**config.mk**
```make
export PLATFORM = asap7
export DESIGN_NAME = elevator_request_scheduler_flat
export DESIGN_NICKNAME = d
export VERILOG_FILES = /design/src/rtl/elevator_request_scheduler_if.sv /design/src/rtl/elevator_request_scheduler.sv /design/src/flat_wrapper.sv
export SDC_FILE = /design/constraint.sdc
export NUM_CORES = 1
export LEC_CHECK = 0
export BUFFER_PORTS_ARGS = -buffer_cell BUFx2_ASAP7_75t_R
export CAP_MARGIN = 30
export CORE_AREA = 0.8 0.8 7.1 7.3
export CORNER = BC
export CTS_CLUSTER_SIZE = 30
export DETAILED_ROUTE_END_ITERATION = 8
export DIE_AREA = 0 0 7.9 8.1
export PLACE_DENSITY_LB_ADDON = 0.1
export SYNTH_ARGS = -nofsm -noshare
export SYNTH_HDL_FRONTEND = slang
export SYNTH_SLANG_ARGS = --single-unit
```
**constraint.sdc**
```tcl
# times in ps, capacitances in fF
create_clock -name clk -period 420 [get_ports clk]
set_input_delay 42 -clock clk [delete_from_list [all_inputs] [get_ports clk]]
set_output_delay 42 -clock clk [all_outputs]
set_load 10 [all_outputs]
```
**src/rtl/elevator_request_scheduler_if.sv**
```systemverilog
// Elevator scheduler bus: call inputs, controller status,
// and the registered floor request back to the controller.
interface elevator_request_scheduler_if #(
    parameter int NUM_FLOORS = 4,
    parameter int FLOOR_W    = 2
);
    logic [NUM_FLOORS-1:0] call_req;
    logic [FLOOR_W-1:0]    current_floor;
    logic                  door_open;
    logic [FLOOR_W-1:0]    target_floor;
    logic [NUM_FLOORS-1:0] pending;
    logic                  dir_up;
    logic                  busy;

    modport slave (
        input  call_req, current_floor, door_open,
        output target_floor, pending, dir_up, busy
    );

    modport master (
        output call_req, current_floor, door_open,
        input  target_floor, pending, dir_up, busy
    );
endinterface

```
**src/rtl/elevator_request_scheduler.sv**
```systemverilog
// SCAN request scheduler: latches floor calls, picks the next
// floor to serve and holds a minimum dwell at each served stop.
module elevator_request_scheduler #(
    parameter int NUM_FLOORS = 4,
    parameter int FLOOR_W    = 2,
    parameter int MIN_DWELL  = 8
) (
    input  logic clk,
    input  logic reset,
    elevator_request_scheduler_if.slave bus
);
    localparam logic [2:0] IDLE     = 3'd0;
    localparam logic [2:0] SWEEP_UP = 3'd1;
    localparam logic [2:0] SWEEP_DN = 3'd2;
    localparam logic [2:0] DWELL    = 3'd3;

    localparam logic [FLOOR_W-1:0] TOP = FLOOR_W'(NUM_FLOORS - 1);
    localparam logic [7:0] DWELL_INIT = 8'(MIN_DWELL - 1);

    logic [2:0]            state_q, state_d;
    logic [FLOOR_W-1:0]    target_q, target_d;
    logic [NUM_FLOORS-1:0] pend_q, pend_d;
    logic                  dir_q, dir_d;
    logic                  busy_q, busy_d;
    logic [7:0]            cnt_q, cnt_d;

    logic [FLOOR_W-1:0]    cur;
    logic [NUM_FLOORS-1:0] clr, above, below;
    logic [FLOOR_W-1:0]    next_up, next_dn;
    logic                  any_up, any_dn, here_pend;
    logic                  near_up, scan_up, at_tgt, arrive;

    // Out-of-range floor reports are clamped so targets stay legal.
    always_comb begin
        cur       = (bus.current_floor > TOP) ? TOP : bus.current_floor;
        clr       = '0;
        above     = '0;
        below     = '0;
        here_pend = 1'b0;
        next_up   = TOP;
        next_dn   = '0;
        for (int i = 0; i < NUM_FLOORS; i++) begin
            clr[i]   = bus.door_open && (cur == FLOOR_W'(i));
            above[i] = pend_q[i] && (FLOOR_W'(i) > cur);
            below[i] = pend_q[i] && (FLOOR_W'(i) < cur);
            if (pend_q[i] && (cur == FLOOR_W'(i))) here_pend = 1'b1;
            if (below[i]) next_dn = FLOOR_W'(i);
        end
        for (int i = NUM_FLOORS - 1; i >= 0; i--) begin
            if (above[i]) next_up = FLOOR_W'(i);
        end
        any_up  = |above;
        any_dn  = |below;
        near_up = any_up &&
                  (!any_dn || ((next_up - cur) <= (cur - next_dn)));
        scan_up = any_up && (dir_q || !any_dn);
        at_tgt  = (cur == target_q);
        arrive  = bus.door_open && at_tgt;
        pend_d  = (pend_q | bus.call_req) & ~clr;
    end

    // SCAN policy; a SWEEP waits in place for the door when parked
    // on its still-pending target so the stop is not skipped.
    always_comb begin
        state_d  = state_q;
        target_d = target_q;
        dir_d    = dir_q;
        cnt_d    = cnt_q;
        case (state_q)
            IDLE: begin
                target_d = cur;
                if (near_up) begin
                    state_d  = SWEEP_UP;
                    target_d = next_up;
                    dir_d    = 1'b1;
                end else if (any_dn) begin
                    state_d  = SWEEP_DN;
                    target_d = next_dn;
                    dir_d    = 1'b0;
                end
            end
            SWEEP_UP: begin
                if (arrive) begin
                    state_d  = DWELL;
                    target_d = cur;
                    cnt_d    = DWELL_INIT;
                end else if (at_tgt && here_pend) begin
                    target_d = target_q;
                end else if (any_up) begin
                    target_d = next_up;
                end else if (any_dn) begin
                    state_d  = SWEEP_DN;
                    target_d = next_dn;
                    dir_d    = 1'b0;
                end else begin
                    state_d  = IDLE;
                    target_d = cur;
                end
            end
            SWEEP_DN: begin
                if (arrive) begin
                    state_d  = DWELL;
                    target_d = cur;
                    cnt_d    = DWELL_INIT;
                end else if (at_tgt && here_pend) begin
                    target_d = target_q;
                end else if (any_dn) begin
                    target_d = next_dn;
                end else if (any_up) begin
                    state_d  = SWEEP_UP;
                    target_d = next_up;
                    dir_d    = 1'b1;
                end else begin
                    state_d  = IDLE;
                    target_d = cur;
                end
            end
            DWELL: begin
                target_d = cur;
                if (cnt_q == 8'd0) begin
                    if (scan_up) begin
                        state_d  = SWEEP_UP;
                        target_d = next_up;
                        dir_d    = 1'b1;
                    end else if (any_dn) begin
                        state_d  = SWEEP_DN;
                        target_d = next_dn;
                        dir_d    = 1'b0;
                    end else begin
                        state_d = IDLE;
                    end
                end else if (bus.door_open) begin
                    cnt_d = cnt_q - 8'd1;
                end
            end
            default: begin
                state_d  = IDLE;
                target_d = cur;
            end
        endcase
        busy_d = (state_d != IDLE) || (pend_d != '0);
    end

    // State and output registers with synchronous reset.
    always_ff @(posedge clk) begin
        if (reset) begin
            state_q  <= IDLE;
            target_q <= '0;
            pend_q   <= '0;
            dir_q    <= 1'b1;
            busy_q   <= 1'b0;
            cnt_q    <= '0;
        end else begin
            state_q  <= state_d;
            target_q <= target_d;
            pend_q   <= pend_d;
            dir_q    <= dir_d;
            busy_q   <= busy_d;
            cnt_q    <= cnt_d;
        end
    end

    assign bus.target_floor = target_q;
    assign bus.pending      = pend_q;
    assign bus.dir_up       = dir_q;
    assign bus.busy         = busy_q;
endmodule

```
**src/flat_wrapper.sv**
```systemverilog
// flat-port wrapper written by rule: the top's interface ports become plain ports
module elevator_request_scheduler_flat 
#(
    parameter int NUM_FLOORS = 4,
    parameter int FLOOR_W    = 2,
    parameter int MIN_DWELL  = 8
)
  (clk, reset, bus_call_req, bus_current_floor, bus_door_open, bus_target_floor, bus_pending, bus_dir_up, bus_busy);
  elevator_request_scheduler_if #(.NUM_FLOORS(NUM_FLOORS), .FLOOR_W(FLOOR_W)) bus_i ();
  input  logic clk;
  input  logic reset;
  input wire logic [$bits(bus_i.call_req)-1:0] bus_call_req;
  input wire logic [$bits(bus_i.current_floor)-1:0] bus_current_floor;
  input wire logic [$bits(bus_i.door_open)-1:0] bus_door_open;
  output wire logic [$bits(bus_i.target_floor)-1:0] bus_target_floor;
  output wire logic [$bits(bus_i.pending)-1:0] bus_pending;
  output wire logic [$bits(bus_i.dir_up)-1:0] bus_dir_up;
  output wire logic [$bits(bus_i.busy)-1:0] bus_busy;
  assign bus_i.call_req = bus_call_req;
  assign bus_i.current_floor = bus_current_floor;
  assign bus_i.door_open = bus_door_open;
  assign bus_target_floor = bus_i.target_floor;
  assign bus_pending = bus_i.pending;
  assign bus_dir_up = bus_i.dir_up;
  assign bus_busy = bus_i.busy;
  elevator_request_scheduler #(.NUM_FLOORS(NUM_FLOORS), .FLOOR_W(FLOOR_W), .MIN_DWELL(MIN_DWELL)) u_core (.clk(clk), .reset(reset), .bus(bus_i));
endmodule
```
Yosys cells after proc, flatten, opt, wreduce, memory -nomap -nowiden
Index checks and enable logic that the tools add are counted.
{"block": "word_totals", "reg_bits": 19, "input_bits": 9, "output_inout_bits": 8, "word_cells": 123}
{"block": "op_classes", "add_sub_neg": 3, "n_lt_le_gt_ge": 7, "eq_ne": 20, "mux": 49, "bitwise_logic": 3, "reduce_logical": 35}
{"cell": "two-way mux 2 bit", "n": 15}
{"cell": "two-way mux 3 bit", "n": 9}
{"cell": "two-way mux 8 bit", "n": 3}
{"cell": "logical AND 1 bit", "n": 18}
{"cell": "two-way mux 1 bit", "n": 18}
{"cell": "inequality test 2 bit (second input constant)", "n": 8}
{"cell": "one-hot mux 8 bit (2 select lines)", "n": 1}
{"cell": "one-hot mux 3 bit (4 select lines)", "n": 1}
{"cell": "AND reduction 9 bit", "n": 1}
{"cell": "zero test 8 bit", "n": 1}
{"cell": "one-hot mux 2 bit (4 select lines)", "n": 1}
{"cell": "nonzero test 4 bit", "n": 2}
{"cell": "subtractor 8 x 1 -> 8 bit (second input constant)", "n": 1}
{"cell": "== test 3 x 2 -> 1 bit (second input constant)", "n": 2}
{"cell": "inequality test 2 x 1 -> 1 bit (second input constant)", "n": 3}
{"cell": "inequality test 3 x 2 -> 1 bit (second input constant)", "n": 2}
{"cell": "OR reduction 3 bit", "n": 2}
{"cell": "bitwise AND 4 bit", "n": 1}
{"cell": "== test 2 bit (second input constant)", "n": 2}
{"cell": "> comparator 2 bit (first input constant)", "n": 2}
{"cell": "< comparator 1 x 2 -> 1 bit (first input constant)", "n": 2}
{"cell": "NOT 4 bit", "n": 1}
{"cell": "bitwise OR 4 bit", "n": 1}
{"cell": "one-hot mux 1 bit (4 select lines)", "n": 1}
{"cell": "16 further kinds", "n": 19}

Longest topological paths before layout
Gate-level depths: netlist (run 1).
{"block": "depth", "ltp_word": 12, "mapped_depth": 9, "ltp_nobuf": 6}

Least setup slack after synthesis (run 1)
OpenSTA, ideal clock, no wires.
{"block": "synth_path", "path_kind": "register -> register", "from": "register u_core.pend_q[0], in the netlist u_core.bus.pending[0]", "to": "register u_core.target_q[1], in the netlist u_core.bus.target_floor[1]", "setup_time_ps": 15.1, "arrival_ps": 209.0, "required_time_ps": 404.9, "setup_slack_ps": 195.8, "stages_incl_launch_ff": 7, "n_path_buf": 0, "period_less_slack_ps": 224.2, "path_cell_list": "DFFHQNx1 INVx1 AO21x1 NAND3x1 AND5x1 OR4x1 OA31x2"}
{"block": "synth_via", "elab_chain_len": 8, "elab_cells_between_ends": 27, "cone_classes": "2 x eq/ne; 15 x mux; 10 x reduce/logical"}
{"element": "start, declared", "line": "elevator_request_scheduler.sv:22", "rtl": "logic [NUM_FLOORS-1:0] pend_q, pend_d;"}
{"element": "start signal, assigned", "line": "elevator_request_scheduler.sv:156", "rtl": "pend_q <= pend_d;"}
{"element": "logical AND 1 bit (on tied branches)", "line": "elevator_request_scheduler.sv:46, elevator_request_scheduler.sv:45"}
{"element": "two-way mux 1 bit / OR reduction 3 bit (equally long branches)", "line": "elevator_request_scheduler.sv:46, elevator_request_scheduler.sv:53"}
{"element": "two-way mux 1 bit / zero test 1 bit (equally long branches)", "line": "elevator_request_scheduler.sv:46, elevator_request_scheduler.sv:55, elevator_request_scheduler.sv:56"}
{"element": "two-way mux 1 bit / logical OR 1 bit (equally long branches)", "line": "elevator_request_scheduler.sv:46, elevator_request_scheduler.sv:56"}
{"element": "two-way mux 1 bit / logical AND 1 bit (equally long branches)", "line": "elevator_request_scheduler.sv:46, elevator_request_scheduler.sv:56"}
{"element": "logical AND 1 bit / two-way mux 2 bit (equally long branches)", "line": "elevator_request_scheduler.sv:87, elevator_request_scheduler.sv:105, elevator_request_scheduler.sv:121"}
{"element": "inequality test 3 x 2 -> 1 bit (no source line) / two-way mux 2 bit (equally long branches)"}
{"element": "AND reduction 2 bit (no source line) / one-hot mux 2 bit (4 select lines) (equally long branches)"}
{"element": "end signal, assigned", "line": "elevator_request_scheduler.sv:155", "rtl": "target_q <= target_d;"}
{"element": "end, declared", "line": "elevator_request_scheduler.sv:21", "rtl": "logic [FLOOR_W-1:0] target_q, target_d;"}
Several ways; a longest one is shown, not always the timed one. The select of a mux whose other input is x is not followed.
A chain may end at the register's enable or synchronous reset.

Final worst setup path (run 1)
{"block": "layout_path", "from": "register u_core.state_q[0]", "to": "register u_core.cnt_q[5]"}
{"block": "layout_via", "elab_chain_len": 4, "elab_cells_between_ends": 10, "cone_classes": "6 x eq/ne; 1 x mux; 3 x reduce/logical"}
{"element": "start, declared", "line": "elevator_request_scheduler.sv:20", "rtl": "logic [2:0] state_q, state_d;"}
{"element": "start signal, assigned", "line": "elevator_request_scheduler.sv:154", "rtl": "state_q <= state_d;"}
{"element": "== test 3 x 1 -> 1 bit / == test 3 x 2 -> 1 bit (equally long branches)", "line": "elevator_request_scheduler.sv:69", "rtl": "case (state_q)"}
{"element": "OR reduction 2 bit (no source line)"}
{"element": "inequality test 2 x 1 -> 1 bit (no source line) / nonzero test 2 bit (equally long branches)"}
{"element": "AND reduction 4 bit (no source line)"}
{"element": "end signal, assigned", "line": "elevator_request_scheduler.sv:159", "rtl": "cnt_q <= cnt_d;"}
{"element": "end, declared", "line": "elevator_request_scheduler.sv:25", "rtl": "logic [7:0] cnt_q, cnt_d;"}
Several ways; a longest one is shown, not always the timed one.

==> metrics.md, run 1 <==
| Metric | Value |
|---|---|
| Setup CP Type | `register to register` |
| Hold WC Path Type | `input port to register` |
| Initial DRC Count | `69` |
| Port buffer count | `16` |
| Post-synthesis register bit count | `18` |
| Hold Startpoint | `reset` |
| Boundary Pins | `17` |
| Yosys warnings | `1` |
| Tightest Pin Transition | `74.7 ps` |
| Slew Limit Fails | `0` |
| WL per Instance | `1.77 microns` |
| Clock Skew | `2.96 ps` |
| CP Max Fanout | `11` |
| GR Util M2 | `0.246` |
| Setup_tns | `0 ps` |
| Peak VDD IR | `1.98 mV` |
| GRT Total Usage | `0.0970` |
| Top cells by area, synth | `DFFHQNx1 (21%), NAND2x1 (7.5%), OA21x2 (6.2%)` |
| Status | `complete, no violations` |
| Post-synthesis adder-cell area fraction | `0` |
| Detailed-route DRC error count | `0` |
| Syn_nets | `222` |
| Die Span Y | `8.10 microns` |
| Cell row count | `24` |
| Final Cycle Share | `0.575` |
| Simple-gate share of the synthesized area | `0.274` |
| Leak | `0.0164 uW` |
| CP required | `447 ps` |
| Critical R2R Launch | `u_core.state_q[0]` |
| Post-synthesis sequential area ratio | `0.214` |
| First-pass iteration count of the detailed router | `4` |
| PwrDens | `11,700 nW/um^2` |
| Compound-Gate Fraction of Synth Area | `0.380` |
| Final Setup Violations | `0` |
| Grt ovf | `0` |
| DP Cell Count | `263` |
| Layout Nets | `229` |
| Dpl cell area | `25.7 sq um` |
| First-pass GRT wire length | `790 microns` |
| Via count | `1,943` |
| Fmax | `4140 MHz` |
| Clock root buffer | `BUFx2` |
| Post-synth cell types | `36` |
| GPL Wtd Cong | `0.509` |
| CTS tree | `done` |
| Critical path launch point | `u_core.state_q[0]` |
| Synth cell count leaders | `INVx1 (25), NAND2x1 (21), DFFHQNx1 (18), AND2x2 (15), OA21x2 (15)` |
| Post-cts sizing count | `0` |
| Cts-stage hold buffer count | `0` |
| Synth area leader | `DFFHQNx1` |
| Ys flop type | `DFFHQNx1` |
| TritonCTS Buffers | `3` |
| Hpwl dp | `367 microns` |
| Cell with the most instances after synthesis | `INVx1` |
| MaxCap Viol Count | `0` |
| # H-tree levels | `1` |
| Vias in the first global route | `1,740` |
| Share of the synthesized area in the top cell type | `0.214` |
| Detail Route Antenna Nets | `0` |
| Worst setup SP type | `register` |
| Fillers | `229` |
| GR peak layer | `M2` |
| Area of the core | `40.6 sq um` |
| Final hold vios | `0` |
| Starting Density | `0.605` |
| CTS clk-pin slew, worst paths | `25 ps` |
| Hold_ws | `25.1 ps` |
| Area delta synth->final | `6.23%` |
| Die area | `64.0 sq um` |
| Slew margin rel. | `0.767` |
| Final cell count without fillers | `267` |
| Finished Cell Area | `26.1 sq um` |
| Clock buffer depth | `2` |
| Post-CTS Repair Setup Buffers | `0` |
| CTS sink count | `18` |
| Die width | `7.90 microns` |
| Post-synthesis xor/xnor area fraction | `0.0267` |
| Critical path arrival | `268 ps` |
| Share of layout cells above drive strength 1 | `0.356` |
| Synth Cell Area | `24.6 sq um` |
| Async SR Flop Fraction | `0` |
| Largest family of logic cells by synthesized area | `compound AO/OA/AOI/OAI gates` |
| # diodes | `0` |
| Avg Cell Area, Syn | `0.115 sq um` |
| Pin count of the biggest net entering global routing | `24` |
| Clock Latency Late Sink | `34 ps` |
| M3 usage | `0.185` |
| Gate Count Post-Synth | `213` |
| Mean number of vias per cell | `7.28` |
| Grt M4 use | `0.0176` |
| RSZ-0062 raised after global routing | `no` |
| WL final | `472 microns` |
| Critical Path Sink Type | `register` |
| Min cycle time layout | `242 ps` |
-- cell families (layout without fill, tap and decap cells) --
group / Yosys count / after routing
simple gates: 72 / 72
xor+xnor: 4 / 4
flops: 18 / 18
compound gates: 78 / 78
buf+inv: 41 / 47
-- per-layer routing --
metal  share of wire  routed length (microns)  up-vias
M7                 0                        0        -
M6                 0                        0        0
M5             0.021                       10        0
M4              0.13                       60       14
M3              0.48                      225      154
M2              0.37                      175     1005
M1                 -                        -      770
-- state kept, by name, summed over array words and instances, names as in the netlist --
name	cells
u_core.state_q	2
u_core.bus.target_floor	2
u_core.bus.busy	1
u_core.bus.dir_up	1
u_core.bus.pending	4
u_core.cnt_q	8
-- per-stage QoR --
step           total power, uW  utilization  worst slack [ps]
3_3_place_gp               267        0.634               181
3_5_place_dp               268        0.634               178
6_report                   304        0.643               178
4_1_cts                    304        0.643               181
2_1_floorplan              258            -               196
5_1_grt                    315        0.643               173
-- report_power, final --
part / leakage [uW] / total [uW] / internal [uW] / switching (uW)
Clock: 0.000217 / 37.3 / 15.4 / 21.9
Combinational: 0.0133 / 169 / 72.7 / 96.8
Sequential: 0.00286 / 97.3 / 80.4 / 16.9
-- worst max-delay path, cell delays in order (launching register included) --
cell      delay (ps)
DFFHQNx1          70
XOR2x1            43
AND3x1            29
OA21x2            29
AND2x4            20
AND3x1            20
OA211x2           20
-- area by class of cell --
cell class              count  area (sq um)  share of cell area
well taps                  48          1.40              0.0537
flip-flops and latches     18          5.25               0.201
clock buffers               4         0.335              0.0129
inverters                  27          1.21              0.0464
repair buffers             16          1.17              0.0447
multi-input cells         154          16.7               0.641
-- final timing paths --
path | slack [ps] | depth (start not counted) | end
worst max register to register | 178 | 6 | u_core.cnt_q[5]
worst min register to register | 43 | 2 | u_core.cnt_q[7]
worst min-delay path | 25 | 2 | u_core.state_q[1]
worst max-delay path | 178 | 6 | u_core.cnt_q[5]
-- placed cells by master, fill, tap and decap left out, drive strengths merged, types with 3 or more instances in the layout --
cell and n:
OA211 11, INV 27, AO221 3, AO21 13
NAND2 21, AND5 3, OA21 15, OR3 4
OAI21 9, OR2 3, BUF 20, OA31 3
XOR2 3, AND3 11, AND4 3, AND2 16
AOI21 10, AO32 6, DFFHQN 18, NOR2 6
(Power assumes the default switching activity.)
==> inputs of run 2 (changes only) <==
CORE_AREA = 0.8 0.8 7.3 7.5   (was 0.8 0.8 7.1 7.3)
DIE_AREA = 0 0 8.1 8.3   (was 0 0 7.9 8.1)
clock period = 250 ps   (was 420 ps; I/O delays follow)
==> run 2 against run 1 <==
  * First-iteration DRC count shrank 26%
  * Worst hold slack lost 18 ps
  * Core utilization shrank 0.89 points
  * Clock power grew 71%
  * Register-to-register slack lost 140 ps
  * Critical path depth grew 1
  * Non-clock buffer count grew 6
  * Via count grew 2.4%
  * Global-route usage is essentially flat
  * Total power grew 72%
  * Routed wire length grew 9.3%
  * Combinational power grew 79%
  * Critical endpoint is now u_core.bus.target_floor[0]
==> metrics.md, run 2 (synthesis results as in run 1) <==
| Metric | Value |
|---|---|
| Status | `complete, no violations` |
| Setup_tns | `0 ps (unchanged)` |
| Die Span Y | `8.30 microns (+2.5%)` |
| Post-cts sizing count | `0 (unchanged)` |
| Internal power | `290 uW (+72%)` |
| M4 wire len | `42 microns (-30%)` |
| Area of the core | `42.0 sq um (+3.4%)` |
| TritonCTS Buffers | `3 (unchanged)` |
| Die width | `8.10 microns (+2.5%)` |
| Switching part of the total | `0.445 (about the same)` |
| Dpl cell area | `26.3 sq um (+2.0%)` |
| Fillers | `241 (+5.2%)` |
| Final Cycle Share | `0.851 (+0.276)` |
| M2 WL | `171 microns (-2.3%)` |
| Tightest Pin Transition | `72.4 ps (-2.31 ps)` |
| CTS tree | `done` |
| CP required | `277 ps (-170 ps)` |
| Clock Power Share | `0.122 (about the same)` |
| Peak VDD IR | `3.14 mV (+58%)` |
| Cell row count | `24 (unchanged)` |
| Detailed-route DRC error count | `0 (unchanged)` |
| # diodes | `0 (unchanged)` |
| Hpwl dp | `410 microns (+12%)` |
| Total power | `524 uW (+72%)` |
| DR WL M3 | `282 microns (+25%)` |
| P_sw | `233 uW (+72%)` |
| Die area | `67.2 sq um (+5.1%)` |
| FF/Latch Area | `5.25 sq um (unchanged)` |
| Detail Route Antenna Nets | `0 (unchanged)` |
| Pin count of the biggest net entering global routing | `15 (-38%)` |
| Highest-count cells in the layout ignoring fill and taps | `INVx1 (25), NAND2x1 (21), BUFx2 (19)` |
| CP Max Fanout | `8 (-3)` |
| GPL Wtd Cong | `0.524 (+3.0%)` |
| Final cell count without fillers | `273 (+2.2%)` |
| CTS sink count | `18 (unchanged)` |
| Post-CTS Repair Setup Buffers | `0 (unchanged)` |
| Final Setup Violations | `0 (unchanged)` |
| Finished Cell Area | `26.6 sq um (+2.0%)` |
| Max reg flops | `8 (unchanged)` |
| Final hold vios | `0 (unchanged)` |
| Slew Limit Fails | `0 (unchanged)` |
| DP Cell Count | `269 (+2.3%)` |
| Clock Latency Late Sink | `35 ps (about the same)` |
| Hold WC Path Type | `input port to register` |
| Gate power share | `0.579 (+0.022)` |
| First-pass iteration count of the detailed router | `4 (unchanged)` |
| CTS clk-pin slew, worst paths | `26 ps (about the same)` |
| Layout Nets | `235 (+2.6%)` |
| Max incr delay on CP | `63 ps (-7 ps)` |
| MaxCap Viol Count | `0 (unchanged)` |
| Cts-stage hold buffer count | `0 (unchanged)` |
| Min cycle time layout | `213 ps (-28.7 ps)` |
| Leak | `0.0169 uW (+3.1%)` |
| Fmax | `4700 MHz (+13%)` |
| # H-tree levels | `1 (unchanged)` |
| Largest Register | `u_core.cnt_q` |
| Grt ovf | `0 (unchanged)` |
| Worst setup SP type | `register` |
| WL per Instance | `1.89 microns (+6.9%)` |
| First-pass GRT wire length | `836 microns (+5.8%)` |
| Worst R2R Path Depth | `7 (+1)` |
| Starting Density | `0.585 (-0.0202)` |
| Area delta synth->final | `8.37%` |
| Slew margin rel. | `0.774 (+0.00722)` |
| Worst hold path stage count | `2 (unchanged)` |
| Clock Skew | `3.19 ps (+0.233 ps)` |
| Setup CP Type | `register to register` |
| RSZ-0062 raised after global routing | `no` |
| Port buffer count | `16 (unchanged)` |
| Flop pwr share | `0.300 (-0.020)` |
| Vias in the first global route | `1,926 (+11%)` |
| Most common cell after layout, fill and taps aside | `INVx1` |
| Boundary Pins | `17 (unchanged)` |
| Critical path arrival | `239 ps (-29 ps)` |
| Critical path's slowest cell | `DFFHQNx1` |
| GRT Total Usage | `0.0971 (about the same)` |
| Mean number of vias per cell | `7.29 (+0.17%)` |
| Clock buffer depth | `2 (unchanged)` |
| Cell chain of the critical path | `XOR2x1 > BUFx3 > AND5x1 > OA21x2 > OR3x1 > OA33x2 > OAI21x1` |
| Share of layout cells above drive strength 1 | `0.373 (+0.0172)` |
| Initial DRC Count | `51 (-26%)` |
| PwrDens | `19,700 nW/um^2 (+69%)` |
| Via count | `1,990 (+2.4%)` |
| Critical Path Sink Type | `register` |
| Clock root buffer | `BUFx2` |
| Area of the multi-input gates | `16.7 sq um (unchanged)` |
| WL final | `516 microns (+9.3%)` |
## run 2: changes by cell type in the layout (fill, tap and decap cells not counted)
cell	delta
BUFx3	+6
## run 2: metal layers
metal / share of wire / vias to the layer above / track usage
M4: 0.081 / 20 / 0.0171
M7: 0 / - / 0
M5: 0.037 / 0 / 0.0333
M6: 0 / 0 / 0
M3: 0.55 / 123 / 0.234
M2: 0.33 / 1064 / 0.181
M1: - / 783 / -
## run 2: metrics by stage
stage               utilization  hold slack [ps]  worst slack [ps]
floorplan                     -             39.5              25.8
global placement          0.626             41.8              40.0
detailed placement        0.626             43.2              38.5
CTS                       0.634             6.85              39.9
global route              0.634             6.58              33.7
finish                    0.634             7.17              37.1
## run 2: worst paths after layout
path / start / endpoint / slack (ps)
setup / recovery: u_core.state_q[1] / u_core.bus.target_floor[0] / 37
hold / removal: reset / u_core.state_q[1] / 7
setup reg to reg: u_core.state_q[1] / u_core.bus.target_floor[0] / 37
hold reg to reg: u_core.cnt_q[7] / u_core.cnt_q[7] / 44
## run 2: power by group through the flow
stage | logic (uW) | registers [uW] | clock network (uW)
after floorplan | 280 | 153 | 0
after global placement | 298 | 161 | 0
after detailed placement | 300 | 161 | 0
after CTS | 301 | 157 | 63.9
after global routing | 313 | 158 | 67.3
final | 303 | 157 | 63.8
## run 2: final cells by class
cell class	instances	area share
Inverter	27	0.0455
Sequential cell	18	0.197
Timing Repair Buffer	22	0.0636
Multi-Input combinational cell	154	0.628
Clock buffer	4	0.0126
Tap cell	48	0.0526
## run 2: critical path, delay by kind of cell (launching register included)
| family | cells | cell delay, ps |
|---|---|---|
| flip-flops | 1 | 63 |
| AO/OA/AOI/OAI | 3 | 47 |
| AND/OR/NAND/NOR | 2 | 42 |
| XOR/XNOR | 1 | 29 |
| buffers and inverters | 1 | 22 |
==> inputs of run 3 (changes only) <==
CORE_AREA = 0.8 0.8 7.7 7.9   (was 0.8 0.8 7.3 7.5)
DIE_AREA = 0 0 8.5 8.7   (was 0 0 8.1 8.3)
clock period = 180 ps   (was 250 ps; I/O delays follow)
==> run 3 against run 2 <==
  * The run now ends with setup timing unresolved
  * Sequential share of layout area fell by 3.2 points
  * Sequential power rose by 32%
  * Combinational power up 85%
  * Setup slack got worse by 42 ps
  * Clock skew down 0.64 ps
  * Fmax rose by 15%
  * First-iteration DRC count increased by 39%
==> metrics.md, run 3 (synthesis results as in run 1) <==
| Metric | Value |
|---|---|
| Status | `finished with violations` |
| Failing checks | `setup timing` |
| TritonCTS Buffers | `3 (unchanged)` |
| Largest Register | `u_core.cnt_q` |
| Fmax | `5410 MHz (+15%)` |
| Die area | `74.0 sq um (+10%)` |
| Via count | `2,184 (+9.7%)` |
| PwrDens | `26,800 nW/um^2 (+36%)` |
| Fin worst setup slack | `-4.83 ps (-42.0 ps)` |
| Detailed-route DRC error count | `0 (unchanged)` |
| CTS sink count | `18 (unchanged)` |
| Area delta synth->final | `29.9%` |
| First-pass GRT wire length | `914 microns (+9.3%)` |
| Total power | `857 uW (+64%)` |
| Buf/Inv on CP | `1 (unchanged)` |
| Final Setup Violations | `5 (+5)` |
| CP Max Fanout | `7 (-1)` |
| # H-tree levels | `1 (unchanged)` |
| Final Cycle Share | `1.03 (+0.175)` |
| CTS clk-pin slew, worst paths | `25 ps (about the same)` |
| Port buffer count | `16 (unchanged)` |
| Slew Limit Fails | `0 (unchanged)` |
| Utilization after layout | `0.663 (+0.0289)` |
| Die width | `8.50 microns (+4.9%)` |
| Max Used Layer | `M6` |
| # diodes | `0 (unchanged)` |
| Max incr delay on CP | `58 ps (-5 ps)` |
| Tightest Pin Transition | `44.2 ps (-28.2 ps)` |
| GPL Wtd Cong | `0.584 (+12%)` |
| RSZ-0062 raised after global routing | `yes` |
| Most common cell after layout, fill and taps aside | `BUFx3` |
| Initial DRC Count | `71 (+39%)` |
| First-pass iteration count of the detailed router | `4 (unchanged)` |
| Die Span Y | `8.70 microns (+4.8%)` |
| Clock Skew | `2.55 ps (-0.641 ps)` |
| Cell row count | `26 (+8.3%)` |
| Worst setup SP type | `register` |
| Area of the core | `48.1 sq um (+15%)` |
| M2 WL | `217 microns (+27%)` |
| M4 wire len | `55 microns (+31%)` |
| CP required | `217 ps (-60 ps)` |
| Top Family by Delay on Critical Path | `simple AND/OR/NAND/NOR gates` |
| Cts-stage hold buffer count | `0 (unchanged)` |
| Starting Density | `0.510 (-0.0747)` |
| DR WL M3 | `286 microns (+1.4%)` |
| Detail Route Antenna Nets | `0 (unchanged)` |
| Critical Path Sink Type | `register` |
| Vias in the first global route | `2,022 (+5.0%)` |
| Clock buffer depth | `2 (unchanged)` |
| Critical path arrival | `222 ps (-18 ps)` |
| Share of layout cells above drive strength 1 | `0.522 (+0.149)` |
| CTS tree | `done` |
| Final hold vios | `0 (unchanged)` |
| Cell chain of the critical path | `NAND2x1 > BUFx3 > OAI21x1 > AND2x2 > OA211x2 > OR4x1 > OA31x2` |
| Mean number of vias per cell | `6.74 (-7.5%)` |
| Hpwl dp | `462 microns (+13%)` |
| Highest-count cells in the layout ignoring fill and taps | `BUFx3 (42), INVx1 (23), NAND2x1 (19), BUFx2 (19), DFFHQNx1 (17)` |
| Grt ovf | `0 (unchanged)` |
| Clock root buffer | `BUFx2` |
| Hold WC Path Type | `input port to register` |
| Layout Nets | `282 (+20%)` |
| Hold_ws | `7.83 ps (+0.659 ps)` |
| Min cycle time layout | `185 ps (-28.0 ps)` |
| GRT Total Usage | `0.0989 (+0.00181)` |
| Clock Latency Late Sink | `34 ps (about the same)` |
| WL final | `579 microns (+12%)` |
| Peak VDD IR | `7.06 mV (+120%)` |
| Slew margin rel. | `0.862 (+0.0883)` |
| WL per Instance | `1.79 microns (-5.5%)` |
| Critical path's slowest cell | `DFFHQNx2` |
| Boundary Pins | `17 (unchanged)` |
| Pin count of the biggest net entering global routing | `16 (+1)` |
| MaxCap Viol Count | `0 (unchanged)` |
| R2r setup slk | `-5 ps (-42 ps)` |
| Setup CP Type | `register to register` |
| Setup_tns | `-13.0 ps (-13.0 ps)` |
| Finished Cell Area | `31.9 sq um (+20%)` |
| Max reg flops | `8 (unchanged)` |
| Dpl cell area | `30.6 sq um (+16%)` |
| Leak | `0.0229 uW (+36%)` |
==> run 3: cell types whose count changed in the layout (fill, tap and decap cells not counted), moves of 3 or more <==
| cell | change |
|---|---|
| AO21x1 | -3 |
| AO21x2 | +3 |
| BUFx3 | +36 |
| BUFx6f | +11 |
==> run 3: worst paths after layout <==
kind / depth (start not counted) / endpoint / startpoint
min reg2reg: 2 / u_core.cnt_q[7] / u_core.cnt_q[7]
max: 7 / u_core.bus.target_floor[1] / u_core.bus.pending[1]
min: 4 / u_core.bus.busy / reset
max reg2reg: 7 / u_core.bus.target_floor[1] / u_core.bus.pending[1]
==> run 3: layout make-up <==
type,instances,area [sq um]
sequential,18,5.26
tap,52,1.52
fill,273,16.2
timing repair buffer,69,6.44
multi-input combinational,154,17.0
inverter,27,1.30
clock buffer,4,0.335
==> run 3: report_power, final <==
part | internal [uW] | switching (uW) | leakage, uW
combinational | 278 | 284 | 0.0198
sequential | 188 | 20.1 | 0.00290
clock | 36.0 | 51.4 | 0.000217
total | 502 | 355 | 0.0229
==> run 3: worst register-to-register path: stages (launching register included) <==
cell and delay [ps]:
DFFHQNx2 58, NAND2x1 18, BUFx3 16, OAI21x1 9, AND2x2 17, OA211x2 22
OR4x1 30, OA31x2 19
==> run 3: routing by layer <==
metal	up-vias	track usage
M7	-	0
M6	0	0
M5	2	0.0243
M4	27	0.0228
M3	123	0.198
M2	1157	0.234
M1	875	-
==> run 3: stage by stage <==
step | worst slack, ps | cells
2_1_floorplan | -27.8 | 213
3_3_place_gp | -9.96 | 313
3_5_place_dp | -13.2 | 313
4_1_cts | -4.60 | 321
5_1_grt | -6.85 | 324
6_report | -4.83 | 324
==> run 3: timing repair <==
action                     4_1_cts  5_1_grt
gates resized for setup          6        3
setup endpoints to repair       10       12
setup buffers                    4        3
cloned                           0        0
pin swaps                       11       14
